--- config.mk ---
export PLATFORM = ihp-sg13g2
export DESIGN_NAME = universal_shift_register
export DESIGN_NICKNAME = d
export VERILOG_FILES = /design/src/rtl/universal_shift_register.sv
export SDC_FILE = /design/constraint.sdc
export NUM_CORES = 1
export LEC_CHECK = 0
export ABC_AREA = 1
export BUFFER_PORTS_ARGS = -buffer_cell sg13g2_buf_2
export CORE_MARGIN = 22
export CORE_UTILIZATION = 35
export DETAILED_ROUTE_END_ITERATION = 8
export SLEW_MARGIN = 20
export SYNTH_ARGS = -nofsm -noshare
export SYNTH_HDL_FRONTEND = slang
export SYNTH_SLANG_ARGS = --single-unit
--- constraint.sdc ---
create_clock -name clk -period 1.45 [get_ports clk]
set_input_delay 0.0725 -clock clk [delete_from_list [all_inputs] [get_ports clk]]
set_output_delay 0.0725 -clock clk [all_outputs]
set_load 0.05 [all_outputs]
--- src/rtl/universal_shift_register.sv ---
// universal_shift_register
//   Parametrised N-bit universal shift register with single-step operations
//   (shift, rotate, arithmetic shift, load) and a burst engine. The burst
//   engine repeats a shift/rotate a programmable number of times, one position
//   per cycle, with a busy/done handshake and an abort.
//
// Ports
//   clk       rising-edge clock
//   rst       asynchronous, active-low reset
//   en        single-step enable (IDLE only)
//   mode      000 hold, 001 SRL, 010 SLL, 011 ROR, 100 ROL, 101 SRA,
//             110 LOAD, 111 hold (reserved)
//   d_in      parallel load data
//   ser_in_r  bit entering the MSB on SRL
//   ser_in_l  bit entering the LSB on SLL
//   start     begin burst (IDLE only)
//   amt       burst step count, sampled with start
//   abort     terminate a burst in progress
//   q_out     register contents
//   ser_out   bit expelled by the most recent step
//   busy      burst in progress
//   done      one-cycle burst completion pulse
module universal_shift_register #(
  parameter int N  = 8,
  parameter int AW = 4
) (
  input  logic          clk,
  input  logic          rst,
  input  logic          en,
  input  logic [2:0]    mode,
  input  logic [N-1:0]  d_in,
  input  logic          ser_in_r,
  input  logic          ser_in_l,
  input  logic          start,
  input  logic [AW-1:0] amt,
  input  logic          abort,
  output logic [N-1:0]  q_out,
  output logic          ser_out,
  output logic          busy,
  output logic          done
);

  typedef enum logic [2:0] {
    M_HOLD = 3'b000,
    M_SRL  = 3'b001,
    M_SLL  = 3'b010,
    M_ROR  = 3'b011,
    M_ROL  = 3'b100,
    M_SRA  = 3'b101,
    M_LOAD = 3'b110,
    M_RSVD = 3'b111
  } mode_e;

  typedef enum logic {
    IDLE  = 1'b0,
    SHIFT = 1'b1
  } state_e;

  state_e        state;
  mode_e         burst_mode;
  logic [AW-1:0] cnt;

  mode_e         op_mode;
  logic          is_shift;
  logic [N-1:0]  q_nxt;
  logic          so_nxt;

  // In a burst the latched mode drives the step logic; mode input is ignored.
  always_comb begin
    op_mode  = (state == SHIFT) ? burst_mode : mode_e'(mode);
    is_shift = (mode >= 3'd1) && (mode <= 3'd5);
  end

  always_comb begin
    q_nxt  = q_out;
    so_nxt = ser_out;
    case (op_mode)
      M_SRL: begin
        q_nxt  = {ser_in_r, q_out[N-1:1]};
        so_nxt = q_out[0];
      end
      M_SLL: begin
        q_nxt  = {q_out[N-2:0], ser_in_l};
        so_nxt = q_out[N-1];
      end
      M_ROR: begin
        q_nxt  = {q_out[0], q_out[N-1:1]};
        so_nxt = q_out[0];
      end
      M_ROL: begin
        q_nxt  = {q_out[N-2:0], q_out[N-1]};
        so_nxt = q_out[N-1];
      end
      M_SRA: begin
        q_nxt  = {q_out[N-1], q_out[N-1:1]};
        so_nxt = q_out[0];
      end
      M_LOAD: begin
        q_nxt  = d_in;
      end
      default: begin
        q_nxt  = q_out;
        so_nxt = ser_out;
      end
    endcase
  end

  always_ff @(posedge clk or negedge rst) begin
    if (!rst) begin
      state      <= IDLE;
      burst_mode <= M_HOLD;
      cnt        <= '0;
      q_out      <= '0;
      ser_out    <= 1'b0;
      busy       <= 1'b0;
      done       <= 1'b0;
    end else begin
      done <= 1'b0;
      case (state)
        IDLE: begin
          if (start && is_shift && (amt != '0)) begin
            burst_mode <= mode_e'(mode);
            cnt        <= amt;
            state      <= SHIFT;
            busy       <= 1'b1;
          end else if (start && is_shift) begin
            done <= 1'b1;
          end else if (start || en) begin
            // start with hold/LOAD/reserved behaves as a plain single step.
            q_out   <= q_nxt;
            ser_out <= so_nxt;
          end
        end
        SHIFT: begin
          if (abort) begin
            state <= IDLE;
            busy  <= 1'b0;
            cnt   <= '0;
          end else begin
            q_out   <= q_nxt;
            ser_out <= so_nxt;
            cnt     <= cnt - AW'(1);
            if (cnt == AW'(1)) begin
              state <= IDLE;
              busy  <= 1'b0;
              done  <= 1'b1;
            end
          end
        end
        default: state <= IDLE;
      endcase
    end
  end

endmodule
==> metrics, run 1 <==
pin count of the biggest net entering global routing=9; DRT Pass-1 Iters=4; Detailed Route Iter0 Violations=25; fraction of the yosys area taken by sequential cells=38.4%; global route total overflow=0; vias after detailed routing=1289; Tapcell Cnt=0; clock sinks=19; WL per Instance=20.8 um; synth top area cells=dfrbpq_1 38%, nand2_1 21%, nand2_2 6.3%; PwrDens=804 nW/um^2; commonest cells after routing, fill and taps aside=69 x nand2_1, 32 x buf_2, 20 x inv_1; Final setup viols=0; first-pass GRT wire length=7860 um; area leader, netlist=dfrbpq_1; Hold WC Path Type=primary input to async pin; number of gates resized after CTS=0; diode count=0; number of global-route vias before repair=1315; initial antenna violation count=0; Worst Setup SP=state; startpoint types=register; Global Route Usage Sum=4.46%; # H-tree levels=2; Seq cells post-synth=19; count of different cell masters after synthesis=20; PortBufs=32; R2R depth=10; Die Area=16200 um^2; Final Cell Area=2770 um^2; WS Path Type=register to register; unrepaired setup endpoints after global routing=false; Hold Fails Final Rpt=0; syn nets=220; fillcell total=445; cells along the critical path=buf_1, nor2_2, nor2_2, nand2_2, nand2_2, nand2_2, nand2_2, inv_4, nor2_1, nor2_1; Site Rows=21; crit-path max FO=8; slowest cell on the critical path=dfrbpq_1; cts hold-fix bufs=0; RR Startpoint=state; CP bufs+invs=2; DP Wirelength=4120 um; Starting Density=36.8%; Max IR drop VDD=0.00417 V; Max Clock Freq=822 MHz; Ports=33; Internal=1.41 mW; die height=127 um; leakage power=248 nW; Core Footprint=6590 um^2; Tcrit/Tclk final=83.9%; Clock transition at path regs=0.04 ns; CTS tree=built; layout cell share with drive strength beyond 1=25.6%; Seq pwr share=48.7%; Synth warnings=1; largest delay contributor family on the critical path=simple AND/OR/NAND/NOR gates; syn avg cell area=12.2 um^2; CP max stage delay=0.29 ns; critical path required time=1.52 ns; CP Depth=10; most common cell after layout, fill and taps aside=nand2_1; post-route ant nets=0; Layout Skew=0.00567 ns; max-fanout violation count=0; Die X=127 um; CP arrival=1.29 ns; Mapped Cells=198; Placer Congestion=0.506; TritonCTS Buffers=5; root buf cell=buf_4; Worst-Skew Late Latency=0.19 ns; Post-Synthesis Cell Area=2420 um^2; critical path's most frequent cell=nand2_2; relative max-transition margin=88.6%; Final Power=2.23 mW; max cap viols=0; Via density=5.42; wirelength, routed=4940 um; fin crit period=1.22 ns; Setup TNS=0 ns; element type at the critical path end=register; footprint of the multi-input gates=1320 um^2; Least-Margin Pin Slew=0.286 ns; fin nets=261; Post-CTS Setup Repair Bufs=0; share of the synthesized area in the top cell type=38.4%; sw frac=36.8%; DRC Markers=0; placed inst area=2690 um^2; Sequential Area=931 um^2; clock power share=11.2%; CTS max path bufs=2; area grow syn2layout=14.2%; Final Max Slew Viols=0; outcome=complete, no violations; combinational share of power=40.1%; P_sw=0.819 mW
[per-layer routing]
layer	wire, um	track usage, %
Metal5	0	0
Metal4	67	0
Metal3	2210	7.24
Metal2	2660	11.1
[metrics by stage]
step                      util [%]  hold slack [ns]  instances  worst slack, ns
final                         42.0           0.0854        238            0.233
after global routing          42.0           0.0778        238            0.107
after CTS                     42.0           0.0841        238            0.232
after detailed placement      40.8            0.283        232            0.257
after global placement        40.8            0.283        232            0.290
after floorplan                  -            0.170        198            0.452
[path summary, 6_finish.rpt]
check | endpoint | slack (ns)
setup / recovery | q_out[5] | 0.23
hold / removal | q_out[5] | 0.09
setup reg to reg | q_out[5] | 0.23
hold reg to reg | ser_out | 0.29
max in group asynchronous | cnt[0] | 1.06
min in group clk | burst_mode[1] | 0.09
[power by group through the flow]
stage	clock network, mW	logic [mW]	registers [mW]
after global routing	0.280	0.987	1.10
after global placement	0	0.897	1.10
after detailed placement	0	0.902	1.10
final	0.249	0.893	1.09
after floorplan	0	0.490	1.27
after CTS	0.260	0.904	1.09
[worst register-to-register path: stages (launching register included)]
cell and delay, ns:
dfrbpq_1 0.29, buf_1 0.19, nor2_2 0.07, nor2_2 0.09, nand2_2 0.10, nand2_2 0.06, nand2_2 0.06, nand2_2 0.08
inv_4 0.06, nor2_1 0.06, nor2_1 0.04
[sequential cells by signal, summed over array words and instances, names as in the netlist]
signal and cells:
done 1, cnt 4, burst_mode 3, state 1, q_out 8, busy 1
ser_out 1
[kinds of logic after synthesis]
kind of cell	after synthesis	synth area share (%)
buf+inv	23	7.34
flops	19	38.4
simple gates	131	44.5
compound gates	25	9.80
[cell type report]
class	instances	area share, %
multi-input cells	156	47.5
clock buffers	5	2.62
repair buffers	36	11.5
flip-flops and latches	19	33.6
clock inverters	1	0.197
inverters	21	4.52
[cells in the mapped netlist]
cell type  number
buf_1           1
nand2b_1        1
nor2_1         18
nor2b_2         2
nor3_1          1
buf_16          1
inv_4           2
o21ai_1        12
nand3_1         7
or3_1           1
nand4_1         1
dfrbpq_1       19
nand2_2        14
inv_1          19
a22oi_1         3
nand2_1        69
a21oi_1         9
nor2b_1        12
nor2_2          5
a21oi_2         1
No activity file was read; power rests on OpenSTA's default activity.
==> inputs of run 2 (changes only) <==
- ABC_AREA: 1 -> 0
- clock period: 1.45 -> 1.1 ns (I/O delays scaled with it)
==> metrics, run 2 <==
outcome=finished, violations left; failing checks=setup timing; Least-Margin Pin Slew=0.344 ns; leakage power=209 nW; Die Area=14800 um^2; Tapcell Cnt=0; most frequent cell after synthesis=dfrbpq_1; # H-tree levels=2; Global Route Usage Sum=4.52%; Metal4 WL=260 um; Seq cells post-synth=19; combinational share of power=44.6%; final worst slack=-0.00651 ns; DRT Pass-1 Iters=4; Die X=122 um; RR Startpoint=state; Ports=33; max cap viols=0; wirelength, routed=4840 um; synth top area cells=dfrbpq_1 44%, mux2_1 13%, o21ai_1 6.4%; Worst-Skew Late Latency=0.19 ns; first-pass GRT wire length=6990 um; area grow syn2layout=30.0%; DRC Markers=0; Site Rows=20; Sequential Area=933 um^2; diode count=0; Hold WC Path Type=primary input to register; DP Wirelength=3730 um; vias after detailed routing=1150; Via density=6.05; initial antenna violation count=0; Metal2 Wirelength=2400 um; Hold Path Origin=amt[2]; Internal=2.21 mW; startpoint types=register; cell count after placement=174; Max IR drop VDD=0.00981 V; Metal3 WL=2180 um; end of the critical path=q_out[2]; CTS tree=built; cts hold-fix bufs=0; Detailed Route Iter0 Violations=84; sw frac=34.1%; Synth warnings=1; commonest cells after routing, fill and taps aside=38 x buf_2, 18 x dfrbpq_1, 16 x inv_1; Top Usage Layer GRT=Metal2; syn nets=151; Tcrit/Tclk final=101%; most common cell after layout, fill and taps aside=buf_2; Seq pwr share=45.1%; Final Power=3.35 mW; Post-Synthesis Cell Area=2110 um^2; Max Clock Freq=904 MHz; Core Footprint=5840 um^2; Final Max Slew Viols=0; Starting Density=36.2%; layout cell share with drive strength beyond 1=32.6%; post-route ant nets=0; fin nets=211; fillcell total=360; count of different cell masters after synthesis=27; Synth top cells by count=19 x dfrbpq_1, 15 x inv_1, 15 x mux2_1, 15 x o21ai_1, 9 x a22oi_1; pin count of the biggest net entering global routing=9; fin cells=190; PortBufs=32; max-fanout violation count=0; WL per Instance=25.5 um; Finished Core Util=47.0%; unrepaired setup endpoints after global routing=true; Mapped Cells=129; Setup TNS=-0.0107 ns; die height=122 um; fin crit period=1.11 ns; Metal3 usage=6.98%; TritonCTS Buffers=5; relative max-transition margin=86.3%; fraction of the yosys area taken by sequential cells=44.0%; Final setup viols=2; Layout Skew=0.00590 ns; flip-flop count of the largest register after layout=8; GRT Metal4 Usage=0%; footprint of the multi-input gates=1080 um^2; crit-path max FO=4; PwrDens=1220 nW/um^2; Hold Fails Final Rpt=0; clock sinks=19; number of global-route vias before repair=1115; syn avg cell area=16.4 um^2; P_sw=1.14 mW; CP arrival=1.19 ns; Clock transition at path regs=0.04 ns; R2R Setup Slk=-0.007 ns; critical path required time=1.18 ns; clock power share=10.3%; share of the synthesized area in the top cell type=44.0%; Largest Register=q_out; root buf cell=buf_4; area leader, netlist=dfrbpq_1; Worst Setup SP=state; global route total overflow=0; Placer Congestion=0.526; biggest regs=q_out (8), cnt (4), burst_mode (3); Post-synth top flop=dfrbpq_1; Metal2 Use GR=11.7%; WS Path Type=register to register; R2R depth=7; element type at the critical path end=register; CTS max path bufs=2; worst reg2reg endpoint=q_out[2]
-- run 2: changes by cell type after synthesis, sizes merged, moves of 4 or more --
cell | previous run | this run
mux2 | 0 | 17
nor2b | 14 | 4
inv | 21 | 15
a22oi | 3 | 9
nor2 | 23 | 8
nand3 | 7 | 1
nand2 | 83 | 3
nand3b | 0 | 8
nor3 | 1 | 5
a21oi | 10 | 6
-- run 2: critical path, cell delays in order, from the launching register on --
cell      delay, ns
dfrbpq_2       0.20
mux2_2         0.20
xnor2_1        0.13
buf_2          0.10
buf_2          0.08
o21ai_1        0.09
a22oi_1        0.08
mux2_1         0.12
-- run 2: worst min-delay path by stage --
stage	to	depth (start not counted)	slack, ns
floorplan	burst_mode[0]	0	0.15
global placement	cnt[2]	3	0.27
detailed placement	busy	1	0.27
CTS	busy	1	0.07
global route	busy	1	0.06
finish	cnt[2]	3	0.07
-- run 2: kinds of logic after synthesis --
logic type	after synthesis	synth area share [%]
AOI/OAI and AO/OA	31	14.2
xor gates and xnor gates	1	0.687
and+or+nand+nor	42	20.3
muxes	17	14.8
DFF	19	44.0
buffers and inverters	19	6.01
-- run 2: power groups by stage --
stage                     combinational [mW]  clock [mW]  sequential, mW
after floorplan                        0.691           0            1.76
after global placement                  1.35           0            1.52
after detailed placement                1.38           0            1.53
after CTS                               1.40       0.356            1.52
after global routing                    1.60       0.383            1.54
final                                   1.49       0.346            1.51
-- run 2: cell type report --
cell class	instances	area share, %
clock buffer	7	3.17
multi-input combinational	91	39.3
sequential	19	33.9
timing repair buffer	57	20.4
clock inverter	1	0.198
inverter	15	2.97
-- run 2: routing by layer --
| layer | vias to the layer above | share of wire [%] |
|---|---|---|
| Metal1 | 598 | - |
| Metal2 | 502 | 50 |
| Metal3 | 50 | 45 |
| Metal4 | 0 | 5.4 |
| Metal5 | - | 0 |
-- run 2: metrics by stage --
step	hold slack (ns)	setup slack, ns	instance area (um^2)
final	0.0741	-0.00651	2750
after global routing	0.0631	-0.0536	2750
after CTS	0.0680	0.0129	2640
after detailed placement	0.269	-0.0228	2530
after global placement	0.268	0.0230	2530
after floorplan	0.152	0.00310	2120
-- run 2: timing repair --
| action | CTS | global route |
|---|---|---|
| hold endpoints to repair | 0 | 0 |
| pin swaps | 1 | 9 |
| gates resized for setup | 2 | 13 |
| setup buffers | 2 | 6 |
| setup endpoints to repair | 5 | 9 |
==> inputs of run 3 (changes only) <==
- CORE_MARGIN: 22 -> unset
==> metrics, run 3 (same netlist as run 2, synthesis figures left out) <==
relative max-transition margin=88.0%; Finished Core Util=45.7%; clock sinks=19; Largest Register=q_out; flip-flop count of the largest register after layout=8; DP Wirelength=3740 um; fin nets=209; R2R Setup Slk=0.0002 ns; Placer Congestion=0.510; Ports=33; Setup TNS=0 ns; CP Depth=6; DRC Markers=0; TritonCTS Buffers=5; die height=113 um; slowest cell on the critical path=dfrbpq_2; Detailed Route Iter0 Violations=117; leakage power=209 nW; Worst Setup SP=state; CTS tree=built; largest delay contributor family on the critical path=multiplexers; Site Rows=20; startpoint types=register; first-pass GRT wire length=7470 um; pin count of the biggest net entering global routing=9; number of global-route vias before repair=1221; Hold Path Origin=amt[2]; Starting Density=36.2%; Max Clock Freq=909 MHz; WL per Instance=25.1 um; biggest regs=q_out (8), cnt (4), burst_mode (3); outcome=complete, no violations; worst reg2reg endpoint=q_out[5]; # H-tree levels=2; P_sw=1.15 mW; Die Area=12700 um^2; layout cell share with drive strength beyond 1=29.8%; most common cell after layout, fill and taps aside=buf_2; Fin Hold WS=0.0738 ns; wirelength, routed=4730 um; Tcrit/Tclk final=100%; vias after detailed routing=1176; combinational share of power=43.3%; Worst-Skew Late Latency=0.20 ns; Final Max Slew Viols=0; Max IR drop VDD=0.00763 V; end of the critical path=q_out[5]; area grow syn2layout=26.4%; diode count=0; max cap viols=0; dpl ws=-0.0394 ns; sw frac=34.9%; Seq pwr share=45.7%; post-route ant nets=0; PortBufs=32; WS Path Type=register to register; Clock transition at path regs=0.05 ns; DRT Pass-1 Iters=4; Global Route Usage Sum=5.41%; Final Power=3.30 mW; global route total overflow=0; clock power share=11.0%; crit-path max FO=5; Die X=113 um; Internal=2.15 mW; Hold WC Path Type=primary input to register; Hold Fails Final Rpt=0; PwrDens=1230 nW/um^2; root buf cell=buf_4; fin crit period=1.10 ns; CP arrival=1.19 ns; CP bufs+invs=1; RR Startpoint=state; max-fanout violation count=0; Layout Skew=0.00753 ns; commonest cells after routing, fill and taps aside=40 x buf_2, 18 x dfrbpq_1, 16 x inv_1; Tapcell Cnt=0; critical path required time=1.19 ns; CP max stage delay=0.20 ns; CTS max path bufs=2; final worst slack=0.000214 ns; Via density=6.26; Least-Margin Pin Slew=0.301 ns; Final setup viols=0; unrepaired setup endpoints after global routing=true; cells along the critical path=mux2_2, xnor2_1, buf_2, o21ai_1, a22oi_1, mux2_1; R2R depth=6; initial antenna violation count=0; Core Footprint=5840 um^2; element type at the critical path end=register
run 3: routing by layer:
metal | vias to the layer above | track usage, % | part of all wire, % | routed length (um)
Metal5 | - | 0 | 0 | 0
Metal4 | 0 | 0 | 3.8 | 180
Metal3 | 49 | 8.23 | 45 | 2120
Metal2 | 533 | 14.1 | 51 | 2420
Metal1 | 594 | - | - | -
run 3: power by group through the flow:
stage	clock network (mW)	logic (mW)	registers (mW)
final	0.362	1.43	1.51
after global placement	0	1.33	1.51
after global routing	0.399	1.55	1.54
after CTS	0.369	1.39	1.51
after detailed placement	0	1.37	1.52
after floorplan	0	0.691	1.76
run 3: metrics by stage:
step | std cells | area (um^2)
6_report | 188 | 2670
5_1_grt | 188 | 2670
4_1_cts | 186 | 2630
3_5_place_dp | 176 | 2520
3_3_place_gp | 176 | 2520
2_1_floorplan | 129 | 2120
run 3: how the worst min path moves through the flow:
stage / endpoint / slack, ns / cells past startpoint
floorplan: burst_mode[0] / 0.15 / 0
global placement: cnt[2] / 0.27 / 3
detailed placement: busy / 0.28 / 1
CTS: cnt[1] / 0.07 / 3
global route: cnt[3] / 0.07 / 1
finish: cnt[2] / 0.07 / 3
run 3: repair_timing:
action	in CTS	in global routing
setup buffers	2	2
hold buffers	0	0
pin swaps	3	5
setup endpoints to repair	6	9
gates resized for setup	2	8
run 3: worst register-to-register path, stage by stage (launching register included):
cell and delay [ns]:
dfrbpq_2 0.20, mux2_2 0.20, xnor2_1 0.14, buf_2 0.12
o21ai_1 0.10, a22oi_1 0.09, mux2_1 0.13
run 3: area by class of cell:
cell class                      count  area, um^2
Fill cell                         379        3170
Multi-Input combinational cell     91        1070
Sequential cell                    19         933
Timing Repair Buffer               55         495
Clock buffer                        7        87.1
Inverter                           15        81.6
Clock inverter                      1        5.44
